==> src/rtl/mem_arbiter_pkg.sv <==
// Shared types for the two-port memory arbiter: FSM state and transaction owner encodings.
package mem_arbiter_pkg;

  typedef enum logic [1:0] {
    ST_IDLE   = 2'd0,
    ST_ACCESS = 2'd1,
    ST_RESP   = 2'd2
  } state_e;

  typedef enum logic {
    OWN_IF  = 1'b0,
    OWN_LSU = 1'b1
  } owner_e;

  localparam int DEF_ADDR_W = 64;
  localparam int DEF_DATA_W = 64;
  localparam int LAT_CNT_W  = 4;

endpackage

==> src/rtl/mem_arbiter_if.sv <==
// Bundle of the IF/LSU request-response channels and the shared memory port.
interface mem_arbiter_if #(
  parameter int ADDR_W = 64,
  parameter int DATA_W = 64
);
  logic              if_req_valid;
  logic              if_req_ready;
  logic [ADDR_W-1:0] if_req_addr;
  logic              if_rsp_valid;
  logic              if_rsp_ready;
  logic [DATA_W-1:0] if_rsp_rdata;

  logic                lsu_req_valid;
  logic                lsu_req_ready;
  logic                lsu_req_we;
  logic [ADDR_W-1:0]   lsu_req_addr;
  logic [DATA_W-1:0]   lsu_req_wdata;
  logic [DATA_W/8-1:0] lsu_req_wmask;
  logic                lsu_rsp_valid;
  logic                lsu_rsp_ready;
  logic [DATA_W-1:0]   lsu_rsp_rdata;

  logic                mem_ce;
  logic                mem_we;
  logic [ADDR_W-1:0]   mem_addr;
  logic [DATA_W-1:0]   mem_wdata;
  logic [DATA_W/8-1:0] mem_wmask;
  logic [DATA_W-1:0]   mem_rdata;

  modport slave (
    input  if_req_valid, if_req_addr, if_rsp_ready,
    input  lsu_req_valid, lsu_req_we, lsu_req_addr, lsu_req_wdata, lsu_req_wmask, lsu_rsp_ready,
    input  mem_rdata,
    output if_req_ready, if_rsp_valid, if_rsp_rdata,
    output lsu_req_ready, lsu_rsp_valid, lsu_rsp_rdata,
    output mem_ce, mem_we, mem_addr, mem_wdata, mem_wmask
  );

  modport master (
    output if_req_valid, if_req_addr, if_rsp_ready,
    output lsu_req_valid, lsu_req_we, lsu_req_addr, lsu_req_wdata, lsu_req_wmask, lsu_rsp_ready,
    output mem_rdata,
    input  if_req_ready, if_rsp_valid, if_rsp_rdata,
    input  lsu_req_ready, lsu_rsp_valid, lsu_rsp_rdata,
    input  mem_ce, mem_we, mem_addr, mem_wdata, mem_wmask
  );
endinterface

==> src/rtl/mem_arb_rr2.sv <==
// Two-way round-robin picker: bit 0 = IF, bit 1 = LSU; a tie goes to the side not granted last.
module mem_arb_rr2
  import mem_arbiter_pkg::*;
(
  input  logic [1:0] i_valid,
  input  owner_e     i_last_grant,
  output logic [1:0] o_grant
);

  // grant selection
  always_comb begin
    o_grant = 2'b00;
    case (i_valid)
      2'b01:   o_grant = 2'b01;
      2'b10:   o_grant = 2'b10;
      2'b11:   o_grant = (i_last_grant == OWN_IF) ? 2'b10 : 2'b01;
      default: o_grant = 2'b00;
    endcase
  end

endmodule

==> src/rtl/mem_arbiter.sv <==
// Shares one memory port between instruction fetch and the LSU, one transaction at a time,
// with a fixed MEM_LAT-cycle access window driven purely from latched request state.
module mem_arbiter
  import mem_arbiter_pkg::*;
#(
  parameter int ADDR_W  = DEF_ADDR_W,
  parameter int DATA_W  = DEF_DATA_W,
  parameter int MEM_LAT = 1
) (
  input  logic          i_clk,
  input  logic          i_reset,
  mem_arbiter_if.slave  io_bus
);

  localparam int                 MASK_W   = DATA_W / 8;
  localparam logic [LAT_CNT_W-1:0] LAT_LAST = LAT_CNT_W'(MEM_LAT - 1);

  state_e                r_state;
  state_e                w_state_nxt;
  owner_e                r_owner;
  owner_e                r_last_grant;
  logic                  r_we;
  logic [ADDR_W-1:0]     r_addr;
  logic [DATA_W-1:0]     r_wdata;
  logic [MASK_W-1:0]     r_wmask;
  logic [LAT_CNT_W-1:0]  r_lat_cnt;
  logic [DATA_W-1:0]     r_rdata;

  logic [1:0] w_grant;
  logic       w_if_ready;
  logic       w_lsu_ready;
  logic       w_access;
  logic       w_resp;
  logic       w_rsp_hs;

  mem_arb_rr2 u_rr (
    .i_valid      ({io_bus.lsu_req_valid, io_bus.if_req_valid}),
    .i_last_grant (r_last_grant),
    .o_grant      (w_grant)
  );

  assign w_access = (r_state == ST_ACCESS);
  assign w_resp   = (r_state == ST_RESP);
  assign w_rsp_hs = w_resp & ((r_owner == OWN_IF) ? io_bus.if_rsp_ready : io_bus.lsu_rsp_ready);

  // next-state and request-ready decode
  always_comb begin
    w_state_nxt = r_state;
    w_if_ready  = 1'b0;
    w_lsu_ready = 1'b0;
    case (r_state)
      ST_IDLE: begin
        // ready is masked during reset so every output reads 0 while it is held
        if (!i_reset) begin
          w_if_ready  = w_grant[0];
          w_lsu_ready = w_grant[1];
        end else begin
          w_if_ready  = 1'b0;
          w_lsu_ready = 1'b0;
        end
        if (|w_grant) begin
          w_state_nxt = ST_ACCESS;
        end else begin
          w_state_nxt = ST_IDLE;
        end
      end
      ST_ACCESS: begin
        if (r_lat_cnt == LAT_LAST) begin
          w_state_nxt = ST_RESP;
        end else begin
          w_state_nxt = ST_ACCESS;
        end
      end
      ST_RESP: begin
        if (w_rsp_hs) begin
          w_state_nxt = ST_IDLE;
        end else begin
          w_state_nxt = ST_RESP;
        end
      end
      default: w_state_nxt = ST_IDLE;
    endcase
  end

  // state register
  always_ff @(posedge i_clk) begin
    if (i_reset) begin
      r_state <= ST_IDLE;
    end else begin
      r_state <= w_state_nxt;
    end
  end

  // request latches, latency counter and response register
  always_ff @(posedge i_clk) begin
    if (i_reset) begin
      r_owner      <= OWN_IF;
      r_last_grant <= OWN_IF;
      r_we         <= 1'b0;
      r_addr       <= {ADDR_W{1'b0}};
      r_wdata      <= {DATA_W{1'b0}};
      r_wmask      <= {MASK_W{1'b0}};
      r_lat_cnt    <= {LAT_CNT_W{1'b0}};
      r_rdata      <= {DATA_W{1'b0}};
    end else begin
      case (r_state)
        ST_IDLE: begin
          if (|w_grant) begin
            r_owner      <= w_grant[1] ? OWN_LSU : OWN_IF;
            r_last_grant <= w_grant[1] ? OWN_LSU : OWN_IF;
            r_we         <= w_grant[1] & io_bus.lsu_req_we;
            r_addr       <= w_grant[1] ? io_bus.lsu_req_addr  : io_bus.if_req_addr;
            r_wdata      <= w_grant[1] ? io_bus.lsu_req_wdata : {DATA_W{1'b0}};
            r_wmask      <= w_grant[1] ? io_bus.lsu_req_wmask : {MASK_W{1'b0}};
            r_lat_cnt    <= {LAT_CNT_W{1'b0}};
          end
        end
        ST_ACCESS: begin
          r_lat_cnt <= r_lat_cnt + {{(LAT_CNT_W-1){1'b0}}, 1'b1};
          if (r_lat_cnt == LAT_LAST) begin
            r_rdata <= r_we ? {DATA_W{1'b0}} : io_bus.mem_rdata;
          end
        end
        default: begin
        end
      endcase
    end
  end

  assign io_bus.if_req_ready  = w_if_ready;
  assign io_bus.lsu_req_ready = w_lsu_ready;

  assign io_bus.if_rsp_valid  = w_resp & (r_owner == OWN_IF);
  assign io_bus.if_rsp_rdata  = (w_resp & (r_owner == OWN_IF))  ? r_rdata : {DATA_W{1'b0}};
  assign io_bus.lsu_rsp_valid = w_resp & (r_owner == OWN_LSU);
  assign io_bus.lsu_rsp_rdata = (w_resp & (r_owner == OWN_LSU)) ? r_rdata : {DATA_W{1'b0}};

  assign io_bus.mem_ce    = w_access;
  assign io_bus.mem_we    = w_access & r_we;
  assign io_bus.mem_addr  = w_access ? r_addr  : {ADDR_W{1'b0}};
  assign io_bus.mem_wdata = w_access ? r_wdata : {DATA_W{1'b0}};
  assign io_bus.mem_wmask = w_access ? r_wmask : {MASK_W{1'b0}};

endmodule

==> src/flat_wrapper.sv <==
// flat-port wrapper written by rule: the top's interface ports become plain ports
module mem_arbiter_flat import mem_arbiter_pkg::*;
#(
  parameter int ADDR_W  = DEF_ADDR_W,
  parameter int DATA_W  = DEF_DATA_W,
  parameter int MEM_LAT = 1
)
  (i_clk, i_reset, io_bus_if_req_valid, io_bus_if_req_addr, io_bus_if_rsp_ready, io_bus_lsu_req_valid, io_bus_lsu_req_we, io_bus_lsu_req_addr, io_bus_lsu_req_wdata, io_bus_lsu_req_wmask, io_bus_lsu_rsp_ready, io_bus_mem_rdata, io_bus_if_req_ready, io_bus_if_rsp_valid, io_bus_if_rsp_rdata, io_bus_lsu_req_ready, io_bus_lsu_rsp_valid, io_bus_lsu_rsp_rdata, io_bus_mem_ce, io_bus_mem_we, io_bus_mem_addr, io_bus_mem_wdata, io_bus_mem_wmask);
  mem_arbiter_if #(.ADDR_W(ADDR_W), .DATA_W(DATA_W)) io_bus_i ();
  input  logic i_clk;
  input  logic i_reset;
  input wire logic [$bits(io_bus_i.if_req_valid)-1:0] io_bus_if_req_valid;
  input wire logic [$bits(io_bus_i.if_req_addr)-1:0] io_bus_if_req_addr;
  input wire logic [$bits(io_bus_i.if_rsp_ready)-1:0] io_bus_if_rsp_ready;
  input wire logic [$bits(io_bus_i.lsu_req_valid)-1:0] io_bus_lsu_req_valid;
  input wire logic [$bits(io_bus_i.lsu_req_we)-1:0] io_bus_lsu_req_we;
  input wire logic [$bits(io_bus_i.lsu_req_addr)-1:0] io_bus_lsu_req_addr;
  input wire logic [$bits(io_bus_i.lsu_req_wdata)-1:0] io_bus_lsu_req_wdata;
  input wire logic [$bits(io_bus_i.lsu_req_wmask)-1:0] io_bus_lsu_req_wmask;
  input wire logic [$bits(io_bus_i.lsu_rsp_ready)-1:0] io_bus_lsu_rsp_ready;
  input wire logic [$bits(io_bus_i.mem_rdata)-1:0] io_bus_mem_rdata;
  output wire logic [$bits(io_bus_i.if_req_ready)-1:0] io_bus_if_req_ready;
  output wire logic [$bits(io_bus_i.if_rsp_valid)-1:0] io_bus_if_rsp_valid;
  output wire logic [$bits(io_bus_i.if_rsp_rdata)-1:0] io_bus_if_rsp_rdata;
  output wire logic [$bits(io_bus_i.lsu_req_ready)-1:0] io_bus_lsu_req_ready;
  output wire logic [$bits(io_bus_i.lsu_rsp_valid)-1:0] io_bus_lsu_rsp_valid;
  output wire logic [$bits(io_bus_i.lsu_rsp_rdata)-1:0] io_bus_lsu_rsp_rdata;
  output wire logic [$bits(io_bus_i.mem_ce)-1:0] io_bus_mem_ce;
  output wire logic [$bits(io_bus_i.mem_we)-1:0] io_bus_mem_we;
  output wire logic [$bits(io_bus_i.mem_addr)-1:0] io_bus_mem_addr;
  output wire logic [$bits(io_bus_i.mem_wdata)-1:0] io_bus_mem_wdata;
  output wire logic [$bits(io_bus_i.mem_wmask)-1:0] io_bus_mem_wmask;
  assign io_bus_i.if_req_valid = io_bus_if_req_valid;
  assign io_bus_i.if_req_addr = io_bus_if_req_addr;
  assign io_bus_i.if_rsp_ready = io_bus_if_rsp_ready;
  assign io_bus_i.lsu_req_valid = io_bus_lsu_req_valid;
  assign io_bus_i.lsu_req_we = io_bus_lsu_req_we;
  assign io_bus_i.lsu_req_addr = io_bus_lsu_req_addr;
  assign io_bus_i.lsu_req_wdata = io_bus_lsu_req_wdata;
  assign io_bus_i.lsu_req_wmask = io_bus_lsu_req_wmask;
  assign io_bus_i.lsu_rsp_ready = io_bus_lsu_rsp_ready;
  assign io_bus_i.mem_rdata = io_bus_mem_rdata;
  assign io_bus_if_req_ready = io_bus_i.if_req_ready;
  assign io_bus_if_rsp_valid = io_bus_i.if_rsp_valid;
  assign io_bus_if_rsp_rdata = io_bus_i.if_rsp_rdata;
  assign io_bus_lsu_req_ready = io_bus_i.lsu_req_ready;
  assign io_bus_lsu_rsp_valid = io_bus_i.lsu_rsp_valid;
  assign io_bus_lsu_rsp_rdata = io_bus_i.lsu_rsp_rdata;
  assign io_bus_mem_ce = io_bus_i.mem_ce;
  assign io_bus_mem_we = io_bus_i.mem_we;
  assign io_bus_mem_addr = io_bus_i.mem_addr;
  assign io_bus_mem_wdata = io_bus_i.mem_wdata;
  assign io_bus_mem_wmask = io_bus_i.mem_wmask;
  mem_arbiter #(.ADDR_W(ADDR_W), .DATA_W(DATA_W), .MEM_LAT(MEM_LAT)) u_core (.i_clk(i_clk), .i_reset(i_reset), .io_bus(io_bus_i));
endmodule
==> config.mk <==
export PLATFORM = ihp-sg13g2
export DESIGN_NAME = mem_arbiter_flat
export DESIGN_NICKNAME = d
export VERILOG_FILES = /design/src/rtl/mem_arbiter_pkg.sv /design/src/rtl/mem_arbiter_if.sv /design/src/rtl/mem_arb_rr2.sv /design/src/rtl/mem_arbiter.sv /design/src/flat_wrapper.sv
export SDC_FILE = /design/constraint.sdc
export NUM_CORES = 1
export LEC_CHECK = 0
export BUFFER_PORTS_ARGS = -buffer_cell sg13g2_buf_2
export CAP_MARGIN = 20
export CORE_UTILIZATION = 51
export CTS_CLUSTER_SIZE = 5
export DETAILED_ROUTE_END_ITERATION = 6
export MAX_ROUTING_LAYER = Metal4
export PLACE_DENSITY = 0.83
export REMOVE_ABC_BUFFERS = 1
export SYNTH_ARGS = -nofsm -noshare
export SYNTH_HDL_FRONTEND = slang
export SYNTH_SLANG_ARGS = --single-unit
==> constraint.sdc <==
create_clock -name i_clk -period 1.3 [get_ports i_clk]
set_input_delay 0.26 -clock i_clk [delete_from_list [all_inputs] [get_ports i_clk]]
set_output_delay 0.26 -clock i_clk [all_outputs]
set_load 0.01 [all_outputs]
==> ihp-sg13g2_excerpts/config.mk <==
# From ihp-sg13g2/config.mk (excerpt)
# The design's config.mk overrides what is set with ?=.
export DONT_USE_CELLS += \
sg13g2_lgcp_1 \
sg13g2_sighold \
sg13g2_slgcp_1 \
sg13g2_dfrbp_2
export CORE_MARGIN ?= 17.5
export PLACE_DENSITY ?= 0.65
export MIN_ROUTING_LAYER    ?= Metal2
export MAX_ROUTING_LAYER    ?= Metal5
==> ihp-sg13g2_excerpts/tech.lef <==
# From ihp-sg13g2/lef/sg13g2_tech.lef (excerpt)
LAYER Metal1
  TYPE ROUTING ;
  DIRECTION HORIZONTAL ;
  PITCH 0.42 ;
  WIDTH 0.16 ;
END Metal1
LAYER Metal2
  TYPE ROUTING ;
  DIRECTION VERTICAL ;
  PITCH 0.48 ;
  WIDTH 0.20 ;
END Metal2
LAYER Metal3
  TYPE ROUTING ;
  DIRECTION HORIZONTAL ;
  PITCH 0.42 ;
  WIDTH 0.20 ;
END Metal3
LAYER Metal4
  TYPE ROUTING ;
  DIRECTION VERTICAL ;
  PITCH 0.48 ;
  WIDTH 0.20 ;
END Metal4
LAYER Metal5
  TYPE ROUTING ;
  DIRECTION HORIZONTAL ;
  PITCH 0.42 ;
  WIDTH 0.20 ;
END Metal5
# From ihp-sg13g2/lef/sg13g2_stdcell.lef (excerpt)
SITE CoreSite
  CLASS CORE ;
  SIZE 0.48 BY 3.78 ;
END CoreSite
==> ihp-sg13g2_excerpts/setRC.tcl <==
# From ihp-sg13g2/setRC.tcl (excerpt)
# Resistance in kohm and capacitance in pF, per um of wire. Final timing uses extracted values instead.
set_layer_rc -layer Metal2 -resistance 2.53519E-03 -capacitance 1.69121E-04
set_layer_rc -layer Metal3 -resistance 1.54329E-03 -capacitance 1.82832E-04
set_layer_rc -layer Metal4 -resistance 6.31424E-04 -capacitance 1.66454E-04
set_layer_rc -layer Metal5 -resistance 6.84051E-04 -capacitance 8.57431E-05
set_wire_rc -signal -resistance 2.07259E-03 -capacitance 1.73072E-04
set_wire_rc -clock -resistance 2.48603E-03 -capacitance 1.44812E-04
==> ihp-sg13g2_excerpts/cells.lib <==
/* Parts of the Liberty data used for synthesis and timing (excerpt, values as in the source).
   Cells: for some kinds of gate, the type with the most total area after synthesis of the first
   run. Some cells of the worst setup path after layout of the first run are included. Some of that
   path's arcs have their delay table, in full. Further tables are examples, with their first few
   index points only. Everything else is left out. */
/* ihp-sg13g2/lib/sg13g2_stdcell_typ_1p20V_25C.lib */
library (sg13g2_stdcell_typ_1p20V_25C) {
  delay_model : table_lookup;
  capacitive_load_unit (1,pf);
  leakage_power_unit : "1pW";
  time_unit : "1ns";
  voltage_unit : "1V";
  nom_temperature : 25;
  nom_voltage : 1.2;
  operating_conditions (sg13g2_stdcell_typ_1p20V_25C) {
    process : 1;
    temperature : 25;
    voltage : 1.2;
  }
  power_lut_template (POWER_7x7ds1) {
    variable_1 : input_transition_time;
    variable_2 : total_output_net_capacitance;
  }
  lu_table_template (TIMING_DELAY_7x7ds1) {
    variable_1 : input_net_transition;
    variable_2 : total_output_net_capacitance;
  }
  power_lut_template (passive_POWER_7x1ds1) {
    variable_1 : input_transition_time;
  }
  cell (sg13g2_a221oi_1) {
    area : 14.5152;
    cell_leakage_power : 157.856;
    pin (Y) {
      direction : "output";
      function : "!((A1*A2)+(B1*B2)+C1)";
    }
    pin (A1) {
      direction : "input";
      capacitance : 0.00296655;
    }
    pin (A2) {
      direction : "input";
      capacitance : 0.00300247;
    }
    pin (B1) {
      direction : "input";
      capacitance : 0.00292453;
    }
    pin (B2) {
      direction : "input";
      capacitance : 0.00302059;
    }
    pin (C1) {
      direction : "input";
      capacitance : 0.0028559;
    }
  }
  cell (sg13g2_and2_1) {
    area : 9.072;
    cell_leakage_power : 137.61;
    pin (X) {
      direction : "output";
      function : "(A*B)";
      timing () {
        related_pin : "B";
        timing_sense : positive_unate;
        timing_type : combinational;
        cell_rise (TIMING_DELAY_7x7ds1) {
          index_1 ("0.0186, 0.0966, 0.174, 0.3294, 0.6408, 1.263, 2.5074");
          index_2 ("0.001, 0.0234, 0.039, 0.0648, 0.108, 0.18, 0.3");
          values ( \
            "0.0708644, 0.139707, 0.183297, 0.254913, 0.374553, 0.573992, 0.906072", \
            "0.101782, 0.171414, 0.21506, 0.286705, 0.406499, 0.60576, 0.938076", \
            "0.12286, 0.19369, 0.237393, 0.309169, 0.428788, 0.628273, 0.960245", \
            "0.153264, 0.226618, 0.270243, 0.341977, 0.461873, 0.661303, 0.993491", \
            "0.194895, 0.275986, 0.319144, 0.390797, 0.510158, 0.709518, 1.04161", \
            "0.249501, 0.343695, 0.388548, 0.460117, 0.57928, 0.778562, 1.11102", \
            "0.321032, 0.436225, 0.485923, 0.559083, 0.679413, 0.879465, 1.2122" \
          );
        }
      }
      internal_power () {
        related_pin : "B";
        rise_power (POWER_7x7ds1) {
          index_1 ("0.0186, 0.0966, 0.174");
          index_2 ("0.001, 0.0234, 0.039");
          values ( \
            "0.00794628, 0.00835555, 0.00835794", \
            "0.00769558, 0.00806195, 0.00815991", \
            "0.00764991, 0.00795531, 0.00799066" \
          );
        }
      }
    }
    pin (A) {
      direction : "input";
      capacitance : 0.00254256;
    }
    pin (B) {
      direction : "input";
      capacitance : 0.00253612;
    }
  }
  cell (sg13g2_buf_16) {
    area : 45.36;
    pin (X) {
      direction : "output";
      function : "A";
      timing () {
        related_pin : "A";
        timing_sense : positive_unate;
        timing_type : combinational;
        cell_rise (TIMING_DELAY_7x7ds1) {
          index_1 ("0.0186, 0.0966, 0.174, 0.3294, 0.6408, 1.263, 2.5074");
          index_2 ("0.001, 0.3744, 0.624, 1.0368, 1.728, 2.88, 4.8");
          values ( \
            "0.0559696, 0.129942, 0.174003, 0.246122, 0.366899, 0.567565, 0.901839", \
            "0.09361, 0.168776, 0.212744, 0.284899, 0.405533, 0.606663, 0.940961", \
            "0.118026, 0.195208, 0.238981, 0.311206, 0.431669, 0.632459, 0.966917", \
            "0.153532, 0.234971, 0.278392, 0.350112, 0.470125, 0.670778, 1.00496", \
            "0.20233, 0.294003, 0.336776, 0.408536, 0.527923, 0.72739, 1.06152", \
            "0.267844, 0.375442, 0.419163, 0.490642, 0.60992, 0.808407, 1.14129", \
            "0.357741, 0.487835, 0.534002, 0.609052, 0.728364, 0.926306, 1.25873" \
          );
        }
      }
    }
    pin (A) {
      direction : "input";
      capacitance : 0.0170499;
    }
  }
  cell (sg13g2_dfrbpq_1) {
    area : 48.9888;
    cell_leakage_power : 510.516;
    pin (Q) {
      direction : "output";
      function : "IQ";
    }
    pin (CLK) {
      direction : "input";
      capacitance : 0.00276968;
      internal_power () {
        rise_power (passive_POWER_7x1ds1) {
          index_1 ("0.0186, 0.0966, 0.174");
          values ( \
            "0.0110468, 0.0106605, 0.0106869" \
          );
        }
      }
    }
    pin (D) {
      direction : "input";
      capacitance : 0.00141962;
    }
    pin (RESET_B) {
      direction : "input";
      capacitance : 0.00508666;
    }
    ff (IQ,IQN) {
      clear : "RESET_B'";
      clocked_on : "CLK";
      next_state : "D";
    }
  }
  cell (sg13g2_dfrbpq_2) {
    area : 50.8032;
    pin (Q) {
      direction : "output";
      function : "IQ";
      timing () {
        related_pin : "CLK";
        timing_sense : non_unate;
        timing_type : rising_edge;
        cell_rise (TIMING_DELAY_7x7ds1) {
          index_1 ("0.0186, 0.0966, 0.174, 0.3294, 0.6408, 1.263, 2.5074");
          index_2 ("0.001, 0.0468, 0.078, 0.1296, 0.216, 0.36, 0.6");
          values ( \
            "0.167479, 0.239245, 0.282804, 0.354412, 0.474129, 0.673521, 1.006", \
            "0.205028, 0.276785, 0.320311, 0.392013, 0.511729, 0.711206, 1.04357", \
            "0.230715, 0.302456, 0.345941, 0.417511, 0.537241, 0.736556, 1.0695", \
            "0.269105, 0.340814, 0.384362, 0.455974, 0.575667, 0.774967, 1.10725", \
            "0.3243, 0.396061, 0.439583, 0.511148, 0.630938, 0.830225, 1.16242", \
            "0.400433, 0.47233, 0.515871, 0.587529, 0.707205, 0.906748, 1.23883", \
            "0.502744, 0.575123, 0.618683, 0.690349, 0.810033, 1.00941, 1.34157" \
          );
        }
      }
    }
    pin (CLK) {
      direction : "input";
      capacitance : 0.00277906;
    }
    pin (D) {
      direction : "input";
      capacitance : 0.00142328;
    }
    pin (RESET_B) {
      direction : "input";
      capacitance : 0.00513072;
    }
    ff (IQ,IQN) {
      clear : "RESET_B'";
      clocked_on : "CLK";
      next_state : "D";
    }
  }
}
# ---- Word level (Yosys, flattened, before mapping)
# Cells that the tools add are included.
dict set report classes {
  n_addsub 1
  bitwise 6
  muxes 23
  n_eq_ne 6
  reduce_logical 7
}
# cell count
set ops {}
lappend ops {{$mux 64} 7}
lappend ops {{$mux 8} 2}
lappend ops {{$pmux 2 s3} 2}
lappend ops {{$pmux 4 s2} 1}
lappend ops {{$mux 1} 7}
lappend ops {{$eq 2x2->1 const B} 3}
lappend ops {{$mux 2} 3}
lappend ops {{$reduce_and 2->1} 3}
lappend ops {{$and 1x1->1} 5}
lappend ops {{$add 4x1->4 const B} 1}
lappend ops {{$eq 2x1->1 const B} 2}
lappend ops {{$logic_not 4->1} 1}
lappend ops {{$mux 4} 1}
lappend ops {{$logic_not 2->1} 1}
lappend ops {{$ne 2x1->1 const B} 1}
lappend ops {{$reduce_bool 2->1} 1}
lappend ops {{$reduce_or 2->1} 1}
lappend ops {{$not 1->1} 1}
dict set report word_totals {
  inputBits 271
  out_inout_bits 270
  word_cells 51
  reg_bits 208
}

# ---- Longest topological paths before layout
# Gate-level depths: netlist of the first run.
dict set report depth {
  depth_word 5
  ltp_mapped 8
}

# ---- Modules after synthesis
# A second synthesis of the first run with hierarchy kept.
dict set report hier_totals {
  cells_unflattened 1338
  hier_area_um2 20758.6
}
# module cells_per_inst area_per_inst_um2 instances
set by_module_without_submodules {}
lappend by_module_without_submodules {mem_arbiter 1334 20725.9 1}
lappend by_module_without_submodules {mem_arb_rr2 4 32.7 1}

# ---- Worst setup path after synthesis of the first run
# OpenSTA, ideal clock, no wires.
dict set report synth_timing {
  path_type {in2out}
  startpoint {in io_bus_if_req_valid}
  endpoint {out io_bus_lsu_req_ready}
  path_buffers 4
  cell_stages 6
  arrival_ns 0.890
  t_required_ns 1.040
  path_slack_ns 0.150
  cell_sequence {buf_2 -> and2_1 -> buf_2 -> buf_8 -> buf_2 -> nor4_1}
}
dict set report synth_between {
  elab_chain_len 4
  word_cells_on_any_way 6
}
# element line
set synth_lines {}
lappend synth_lines {{start: declaration} flat_wrapper.sv:12} ;# input wire logic [$bits(io_bus_i.if_req_valid)-1:0] io_bus_if_req_valid;
lappend synth_lines {{$eq 2x2->1 / $eq 2x1->1 (equally long branches)} mem_arb_rr2.sv:13} ;# case (i_valid)
lappend synth_lines {{$pmux 2 s3 (*)} mem_arb_rr2.sv:13}
lappend synth_lines {{$mux 1 (*)} mem_arbiter.sv:54} ;# if (!i_reset) begin
lappend synth_lines {{$mux 1 (*)} mem_arbiter.sv:51} ;# case (r_state)
lappend synth_lines {{end: declaration} flat_wrapper.sv:25} ;# output wire logic [$bits(io_bus_i.lsu_req_ready)-1:0] io_bus_lsu_req_ready;
# Every way passes the cells marked *; elsewhere a longest branch is shown, timed or not.

# ---- Worst setup path after layout of the first run
dict set report layout_timing {
  startpoint {reg u_core.r_state[1]}
  endpoint {out io_bus_lsu_rsp_rdata[15]}
}
dict set report layout_between {
  elab_chain_len 3
}
# element line
set layout_lines {}
lappend layout_lines {{start: declaration} mem_arbiter.sv:18} ;# state_e r_state;
lappend layout_lines {{start signal: assignment} mem_arbiter.sv:90} ;# r_state <= w_state_nxt;
lappend layout_lines {{$eq 2x2->1} mem_arbiter.sv:43} ;# assign w_resp = (r_state == ST_RESP);
lappend layout_lines {{$and 1x1->1} mem_arbiter.sv:136} ;# assign io_bus.lsu_rsp_rdata = (w_resp & (r_owner == OWN_LSU)) ? r_rdata : {DATA_W{1'b0}};
lappend layout_lines {{$mux 64} mem_arbiter.sv:136}
lappend layout_lines {{end: declaration} flat_wrapper.sv:27} ;# output wire logic [$bits(io_bus_i.lsu_rsp_rdata)-1:0] io_bus_lsu_rsp_rdata;
# No other way between the ends.

# ---- The excerpt's cells in the synthesized netlist of the first run
# cell_type count total_area_um2
set synth_cell_usage {}
lappend synth_cell_usage {dfrbpq_1 208 10189.7}
lappend synth_cell_usage {and2_1 266 2413.2}
lappend synth_cell_usage {a221oi_1 131 1901.5}
lappend synth_cell_usage {{other types (25)} 848 8039.5}
lappend synth_cell_usage {total 1453 22543.8}

# ---- Cell delays on the worst setup path of the routed design of the first run
# With extracted wires. A load is pins plus wire; the timer also models wire resistance, so a delay can differ from the table's value at that load.
dict set report layout_path_start {
  path_type {reg2out}
  launch_clk_at_ns 0.3072
}
# cell_type arc edges wire_delay_in_ns in_slew_ns fanout load_cap_pF arc_delay_ns out_arrival_ns
set layout_path_arcs {}
lappend layout_path_arcs {dfrbpq_2 CLK->Q rise->rise 0.0000 0.0221 2 0.0067 0.1781 0.4853}
lappend layout_path_arcs {nor2b_2 B_N->Y rise->rise 0.0000 0.0291 2 0.0078 0.1037 0.5890}
lappend layout_path_arcs {buf_2 A->X rise->rise 0.0000 0.0521 2 0.0095 0.0853 0.6743}
lappend layout_path_arcs {and2_2 B->X rise->rise 0.0001 0.0318 2 0.0316 0.1437 0.8181}
lappend layout_path_arcs {buf_8 A->X rise->rise 0.0004 0.0808 3 0.0540 0.1063 0.9248}
lappend layout_path_arcs {buf_16 A->X rise->rise 0.0017 0.0411 6 0.0473 0.0758 1.0023}
lappend layout_path_arcs {buf_1 A->X rise->rise 0.0008 0.0261 2 0.0140 0.0909 1.0940}
lappend layout_path_arcs {and2_1 B->X rise->rise 0.0003 0.0650 1 0.0086 0.1126 1.2069}
lappend layout_path_arcs {buf_2 A->X rise->rise 0.0002 0.0487 1 0.0165 0.0942 1.3013}
dict set report layout_capture {
  arrival_ns 1.3016
  t_required_ns 1.0400
  path_slack_ns -0.2616
}

==> results of run 1 <==
kinds of logic after synthesis:
| kind of cell | count (synthesis) | share of synthesized area [%] |
|---|---|---|
| and+or+nand+nor | 494 | 20.5 |
| DFF | 208 | 45.2 |
| AOI/OAI and AO/OA | 481 | 22.5 |
| muxes | 1 | 0.0805 |
| other | 1 | 0.0322 |
| buffers and inverters | 268 | 11.6 |
through the flow:
stage	TNS [ns]	setup WS (ns)	instance area, µm²	utilization (%)
after floorplan	-640.75	-2.32	21800	-
after global placement	0	0.0288	30100	69.1
after detailed placement	-1.61	-0.127	30200	69.2
after CTS	-35.23	-0.217	34700	79.5
after global routing	-63.00	-0.342	35200	80.7
final	-40.38	-0.262	35200	80.7
metal layers:
metal	global-route usage (%)	vias up
Metal2	42.5	7703
Metal1	-	7159
Metal3	24.4	1522
Metal5	-	-
Metal4	3.05	0
Yosys cell counts, drive strengths merged:
cell type    n  area (µm²)
and2       266        2410
dfrbpq     208       10200
o21ai      206        1870
buf        197        2230
a21oi      142        1290
nand4      138        1500
a221oi     131        1900
inv         71         396
nor2        69         501
nor2b        6        58.1
nand2        5        39.9
a22oi        2        21.7
nand2b       2        18.1
nor3         2        18.1
nor4         2        32.7
or2          2        18.1
mux2         1        18.1
nand3        1        9.07
or4          1        14.5
tiehi        1        7.26
sequential cells by signal, summed over array words and instances (netlist names):
register / cells
u_core.r_wmask: 8
u_core.r_wdata: 64
u_core.r_rdata: 64
u_core.r_state: 2
u_core.r_owner: 1
u_core.r_lat_cnt: 4
u_core.r_we: 1
u_core.r_addr: 64
what timing repair did:
action,4_1_cts,5_1_grt
setup endpoints to repair,272,415
gates resized for setup,213,86
pin swaps,11,58
setup buffers,32,7
final timing paths:
kind | startpoint | to | cells after the start
max reg2reg | u_core.r_state[1] | u_core.r_rdata[18] | 11
min reg2reg | u_core.r_wdata[54] | u_core.r_wdata[54] | 2
max | u_core.r_state[1] | io_bus_lsu_rsp_rdata[15] | 8
min | io_bus_lsu_req_wdata[50] | u_core.r_wdata[50] | 3
cell type report:
class	instances	area [µm²]
Clock buffer	57	2390
Timing Repair Buffer	907	10600
Sequential cell	208	10200
Inverter	71	419
Fill cell	1488	8420
Clock inverter	1	7.26
Tie cell	208	1510
Multi-Input combinational cell	976	10000
cells in the final DEF, fill, tap and decap left out, types with 2 or more instances in the layout:
| master | instances |
|---|---|
| inv_2 | 3 |
| nor2_1 | 4 |
| buf_4 | 17 |
| tiehi | 208 |
| dfrbpq_2 | 3 |
| nor2b_2 | 2 |
| buf_2 | 598 |
| nor4_2 | 2 |
| a21oi_1 | 135 |
| o21ai_1 | 206 |
| buf_8 | 82 |
| dfrbpq_1 | 205 |
| a22oi_1 | 2 |
| and2_1 | 254 |
| inv_1 | 68 |
| buf_1 | 176 |
| and2_2 | 12 |
| buf_16 | 91 |
| a21oi_2 | 7 |
| nand2_1 | 4 |
| nor2_2 | 65 |
| a221oi_1 | 131 |
| nor2b_1 | 4 |
| nand4_1 | 138 |
worst max-delay path, cell delays in order, from the launching register on:
cell and delay (ns):
dfrbpq_2 0.18, nor2b_2 0.10, buf_2 0.09, and2_2 0.14, buf_8 0.11, buf_16 0.08
buf_1 0.09, and2_1 0.11, buf_2 0.09
power by group:
| group | internal [mW] | total [mW] | switching, mW |
|---|---|---|---|
| clock | 5.83 | 8.30 | 2.47 |
| combinational | 2.22 | 4.70 | 2.48 |
| sequential | 9.57 | 9.84 | 0.272 |
| total | 17.6 | 22.8 | 5.21 |
==> flow_summary_export.csv, run 1 <==
group,metric,value,unit
run_status,status,"finished, violations left",
run_status,failed_checks,"negative setup slack",
final_layout,final_nets,2694,
placement,dp_hpwl,58000,µm
worst_setup_path,rrSetupSlack,-0.14,ns
pwr,cellLeakagePower,926,nW
grt,grt-ovfl-total,0,
drt,wl_metal2,39000,µm
drt,viasPerCell,6.75,
die,start_util,51.7,%
grt,grt_usage,23.4,%
worst_hold_path,hp-class,"in2reg",
grt,grt_pass1_wl,118000,µm
synthesis,synth.cell_area,0.0225,mm²
synthesis,synthCells,1453,
drt,postRouteAntennaNets,0,
sta,hold_violations,0,
cts,cts_max_level,3,
cts,cts_tree,"built",
sta,clock.fmax,640,MHz
cts,clock_path_buffers,3,
placement,port_buffers,540,
synthesis,avgSynthCellArea,15.5,µm²
cts,clkLatencyLatePin,0.32,ns
placement,gp_congestion,0.808,
sta,drv_slew,0,
cts,cts_inserted_buffers,51,
sta,fin_crit,1.56,ns
pwr,total_power,22.8,mW
synthesis,yosysSeqAreaShare,45.2,%
worst_setup_path,arrival,1.30,ns
die,die_h,245,µm
grt,antenna_found_initial,0,
sta,whs,0.132,ns
final_layout,diodes,0,
worst_setup_path,startpoint_type,"flop",
placement,place_inst,2339,
cts,holdBufCountCts,0,
sta,setup_slack,-0.262,ns
sta,period_share,120,%
die,fp.dieW,245,µm
drt,num_vias,16400,
job,drv_cap,0,
die,io-pin-count,541,
grt,grt_pass1_vias,15300,
die,fp-row-count,55,
synthesis,yosysWarnings,1,
final_layout,finalNonFillerCells,2428,
pwr,powerDensity,649,mW/mm²
worst_setup_path,worstSetupPathType,"reg2out",
die,die_area,0.0601,mm²
sta,rsz0062_at_grt,"yes",
sta,maxSlewHeadroom,90.1,%
worst_setup_path,critPathMaxFanout,6,
worst_setup_path,critPathRequiredTime,1.04,ns
sta,setup_viol,292,
grt,grt_max_degree,9,
cts,cts_sinks,208,
drt,drc_errors,0,
synthesis,ys_ff_latch,208,
drt,topRoutingLayerUsed,"Metal4",
drt,metal3_length,34900,µm
worst_setup_path,crit_path_end_kind,"primary output",
sta,fanout_violations,0,
drt,detail_route.first_pass.iterations,5,
sta,fin_skew,0.0105,ns
cts,cts.reportedPaths.clkPinSlew,0.02,ns
pwr,vdd_drop_max,8.84,mV
sta,worst_pin_slew,0.247,ns
final_layout,syn_to_final_growth,56.1,%
die,core_area,0.0436,mm²
drt,wl,85400,µm
cts,cts-root-buf,"buf_8",
drt,detail_route.wl_per_cell,35.2,µm
drt,wl_metal4,11600,µm
final_layout,layout-drive-gt1-share,36.5,%
synthesis,yosysUniqueCellTypes,28,
die,n_tap_cell,0,
drt,drtIter0Drc,1963,
(Power assumes the default switching activity.)
==> run 2, diff against run 1 <==
--- a/config.mk
+++ b/config.mk
@@ -5,13 +5,14 @@
 export SDC_FILE = /design/constraint.sdc
 export NUM_CORES = 1
 export LEC_CHECK = 0
+export ABC_AREA = 1
 export BUFFER_PORTS_ARGS = -buffer_cell sg13g2_buf_2
 export CAP_MARGIN = 20
-export CORE_UTILIZATION = 51
+export CORE_UTILIZATION = 52
 export CTS_CLUSTER_SIZE = 5
 export DETAILED_ROUTE_END_ITERATION = 6
 export MAX_ROUTING_LAYER = Metal4
-export PLACE_DENSITY = 0.83
+export PLACE_DENSITY = 0.84
 export REMOVE_ABC_BUFFERS = 1
 export SYNTH_ARGS = -nofsm -noshare
 export SYNTH_HDL_FRONTEND = slang
==> flow_summary_export.csv, run 2 <==
group,metric,value,unit
synthesis,avgSynthCellArea,13.3,µm²
final_layout,final_common_cell,"buf_2",
die,n_tap_cell,0,
die,fp-row-count,55,
synthesis,yosysWarnings,1,
cts,clock_path_buffers,3,
worst_setup_path,worstSetupPathType,"reg2out",
run_status,status,"finished, violations left",
drt,drc_errors,0,
synthesis,yosys.cell_count.top_type,"nor2_1",
sta,setup_viol,289,
grt,grt_pass1_wl,115000,µm
pwr,total_power,23.6,mW
die,die_area,0.0605,mm²
grt,grt_max_degree,9,
die,core_area,0.0438,mm²
final_layout,utilization,83.0,%
job,drv_cap,0,
drt,metal3_length,34000,µm
final_layout,diodes,0,
die,die_h,246,µm
worst_setup_path,cp.buffers_inverters,5,
worst_setup_path,startpoint_type,"flop",
cts,cts_sinks,208,
worst_setup_path,crit_chain,"buf_1 > nand2_2 > nor2_2 > inv_4 > buf_4 > buf_8 > nor2_1 > buf_2",
cts,holdBufCountCts,0,
final_layout,final_nets,2987,
sta,maxSlewHeadroom,90.2,%
final_layout,finalNonFillerCells,2721,
sta,worst_pin_slew,0.247,ns
cts,cts_max_level,3,
sta,setup_slack,-0.295,ns
synthesis,synth_common_cells,"nor2_1 (468), nand2_1 (241), dfrbpq_1 (208)",
placement,dp_hpwl,54600,µm
synthesis,ys_ff_latch,208,
sta,clock.fmax,627,MHz
cts,cts.reportedPaths.clkPinSlew,0.02,ns
grt,grt_usage,22.9,%
cts,cts_inserted_buffers,51,
synthesis,yosysUniqueCellTypes,21,
drt,detail_route.wl_per_cell,32.3,µm
final_layout,final_cell_mix,"buf_2 (599), nor2_1 (273), nand2_1 (233), nor2_2 (216), tiehi (208)",
synthesis,ys.flop_type,"dfrbpq_1",
placement,port_buffers,540,
pwr,powerDensity,649,mW/mm²
drt,num_vias,16200,
drt,viasPerCell,5.96,
sta,hold_violations,0,
final_layout,syn_to_final_growth,57.0,%
grt,grt_pass1_vias,14800,
drt,wl_metal4,12500,µm
grt,grt-ovfl-total,0,
final_layout,top_regs,"u_core.r_addr: 64 flops, u_core.r_rdata: 64 flops, u_core.r_wdata: 64 flops",
drt,drtIter0Drc,1766,
placement,place_inst,2596,
worst_setup_path,critPathMaxFanout,7,
sta,fanout_violations,0,
grt,antenna_found_initial,0,
synthesis,synth.cell_area,0.0232,mm²
drt,wl_metal2,41500,µm
die,io-pin-count,541,
synthesis,synthCells,1741,
worst_hold_path,hp-class,"in2reg",
placement,gp_congestion,0.797,
pwr,cellLeakagePower,868,nW
sta,fin_crit,1.59,ns
worst_setup_path,arrival,1.33,ns
drt,wl,88000,µm
drt,detail_route.first_pass.iterations,5,
sta,tns,-36.96,ns
die,fp.dieW,246,µm
die,start_util,52.9,%
cts,clkLatencyLatePin,0.32,ns
worst_setup_path,path_delay_family,"buffers and inverters",
sta,period_share,123,%
worst_setup_path,critPathRequiredTime,1.04,ns
drt,postRouteAntennaNets,0,
sta,fin_skew,0.0174,ns
sta,rsz0062_at_grt,"yes",
sta,drv_slew,0,
synthesis,yosys.area.top_type,"dfrbpq_1",
cts,cts-root-buf,"buf_8",
run_status,failed_checks,"negative setup slack",
pwr,vdd_drop_max,19.6,mV
worst_setup_path,crit_path_top_delay_cell,"dfrbpq_2",
worst_setup_path,crit_path_end_kind,"primary output",
synthesis,ys_top_cells_by_area,"dfrbpq_1 (44%), nor2_1 (15%), a21oi_1 (7.8%)",
worst_setup_path,slowest_delay,0.19,ns
sta,whs,0.124,ns
final_layout,layout-drive-gt1-share,43.0,%
cts,cts_tree,"built",
synthesis,netlist.area_leader.share,44.0,%
synthesis,yosysSeqAreaShare,44.0,%
-- run 2: metal layers --
| metal | track usage, % | vias up | share of wire, % |
|---|---|---|---|
| Metal2 | 43.4 | 7564 | 47 |
| Metal5 | - | - | 0 |
| Metal3 | 23.1 | 1424 | 39 |
| Metal1 | - | 7234 | - |
| Metal4 | 2.25 | 0 | 14 |
-- run 2: worst paths after layout --
kind                                                end  slack (ns)  cells past startpoint                    start
worst max-delay path            io_bus_if_rsp_rdata[26]       -0.29                      8        u_core.r_state[1]
worst min-delay path                  u_core.r_addr[22]        0.12                      3  io_bus_lsu_req_addr[22]
worst max register to register        u_core.r_state[1]       -0.13                     17        u_core.r_state[1]
worst min register to register      u_core.r_lat_cnt[0]        0.33                      1      u_core.r_lat_cnt[0]
-- run 2: cell families after synthesis --
group | Yosys count | synth area share [%]
compound gates | 202 | 7.93
other cells | 1 | 0.0313
simple gates | 1051 | 36.5
flops | 208 | 44.0
buf+inv | 279 | 11.5
-- run 2: final cells by class --
cell class / instances / area [µm²]
Tie cell: 208 / 1510
Sequential cell: 208 / 10200
Multi-Input combinational cell: 1253 / 11300
Timing Repair Buffer: 853 / 10200
Inverter: 141 / 791
Clock buffer: 57 / 2390
Clock inverter: 1 / 7.26
Fill cell: 1436 / 7440
-- run 2: worst reg2reg max path, stage delays in order, from the launching register on --
cell	delay, ns
dfrbpq_2	0.19
inv_2	0.05
nor2_2	0.06
buf_1	0.07
buf_1	0.07
buf_1	0.08
buf_1	0.07
buf_2	0.07
buf_2	0.07
buf_2	0.07
buf_1	0.06
buf_1	0.06
buf_2	0.07
buf_2	0.07
nand3_1	0.08
nand2_1	0.05
nor2b_1	0.05
nor2b_1	0.06
-- run 2: stage by stage --
stage,setup slack (ns),cell area [µm²]
6_report,-0.295,36400
5_1_grt,-0.343,36400
4_1_cts,-0.0992,34800
3_5_place_dp,-0.0755,30100
3_3_place_gp,0.0618,30100
2_1_floorplan,-3.32,22800
-- run 2: report_power, final --
| part | switching [mW] | internal [mW] |
|---|---|---|
| Clock | 2.54 | 5.83 |
| Sequential | 0.216 | 9.69 |
| Combinational | 2.97 | 2.37 |
| Total | 5.72 | 17.9 |
-- run 2: repair_timing --
item,in CTS,in global routing
setup endpoints to repair,267,420
setup buffers,40,35
pin swaps,5,9
endpoints found under the hold margin,0,0
gates resized for setup,277,226
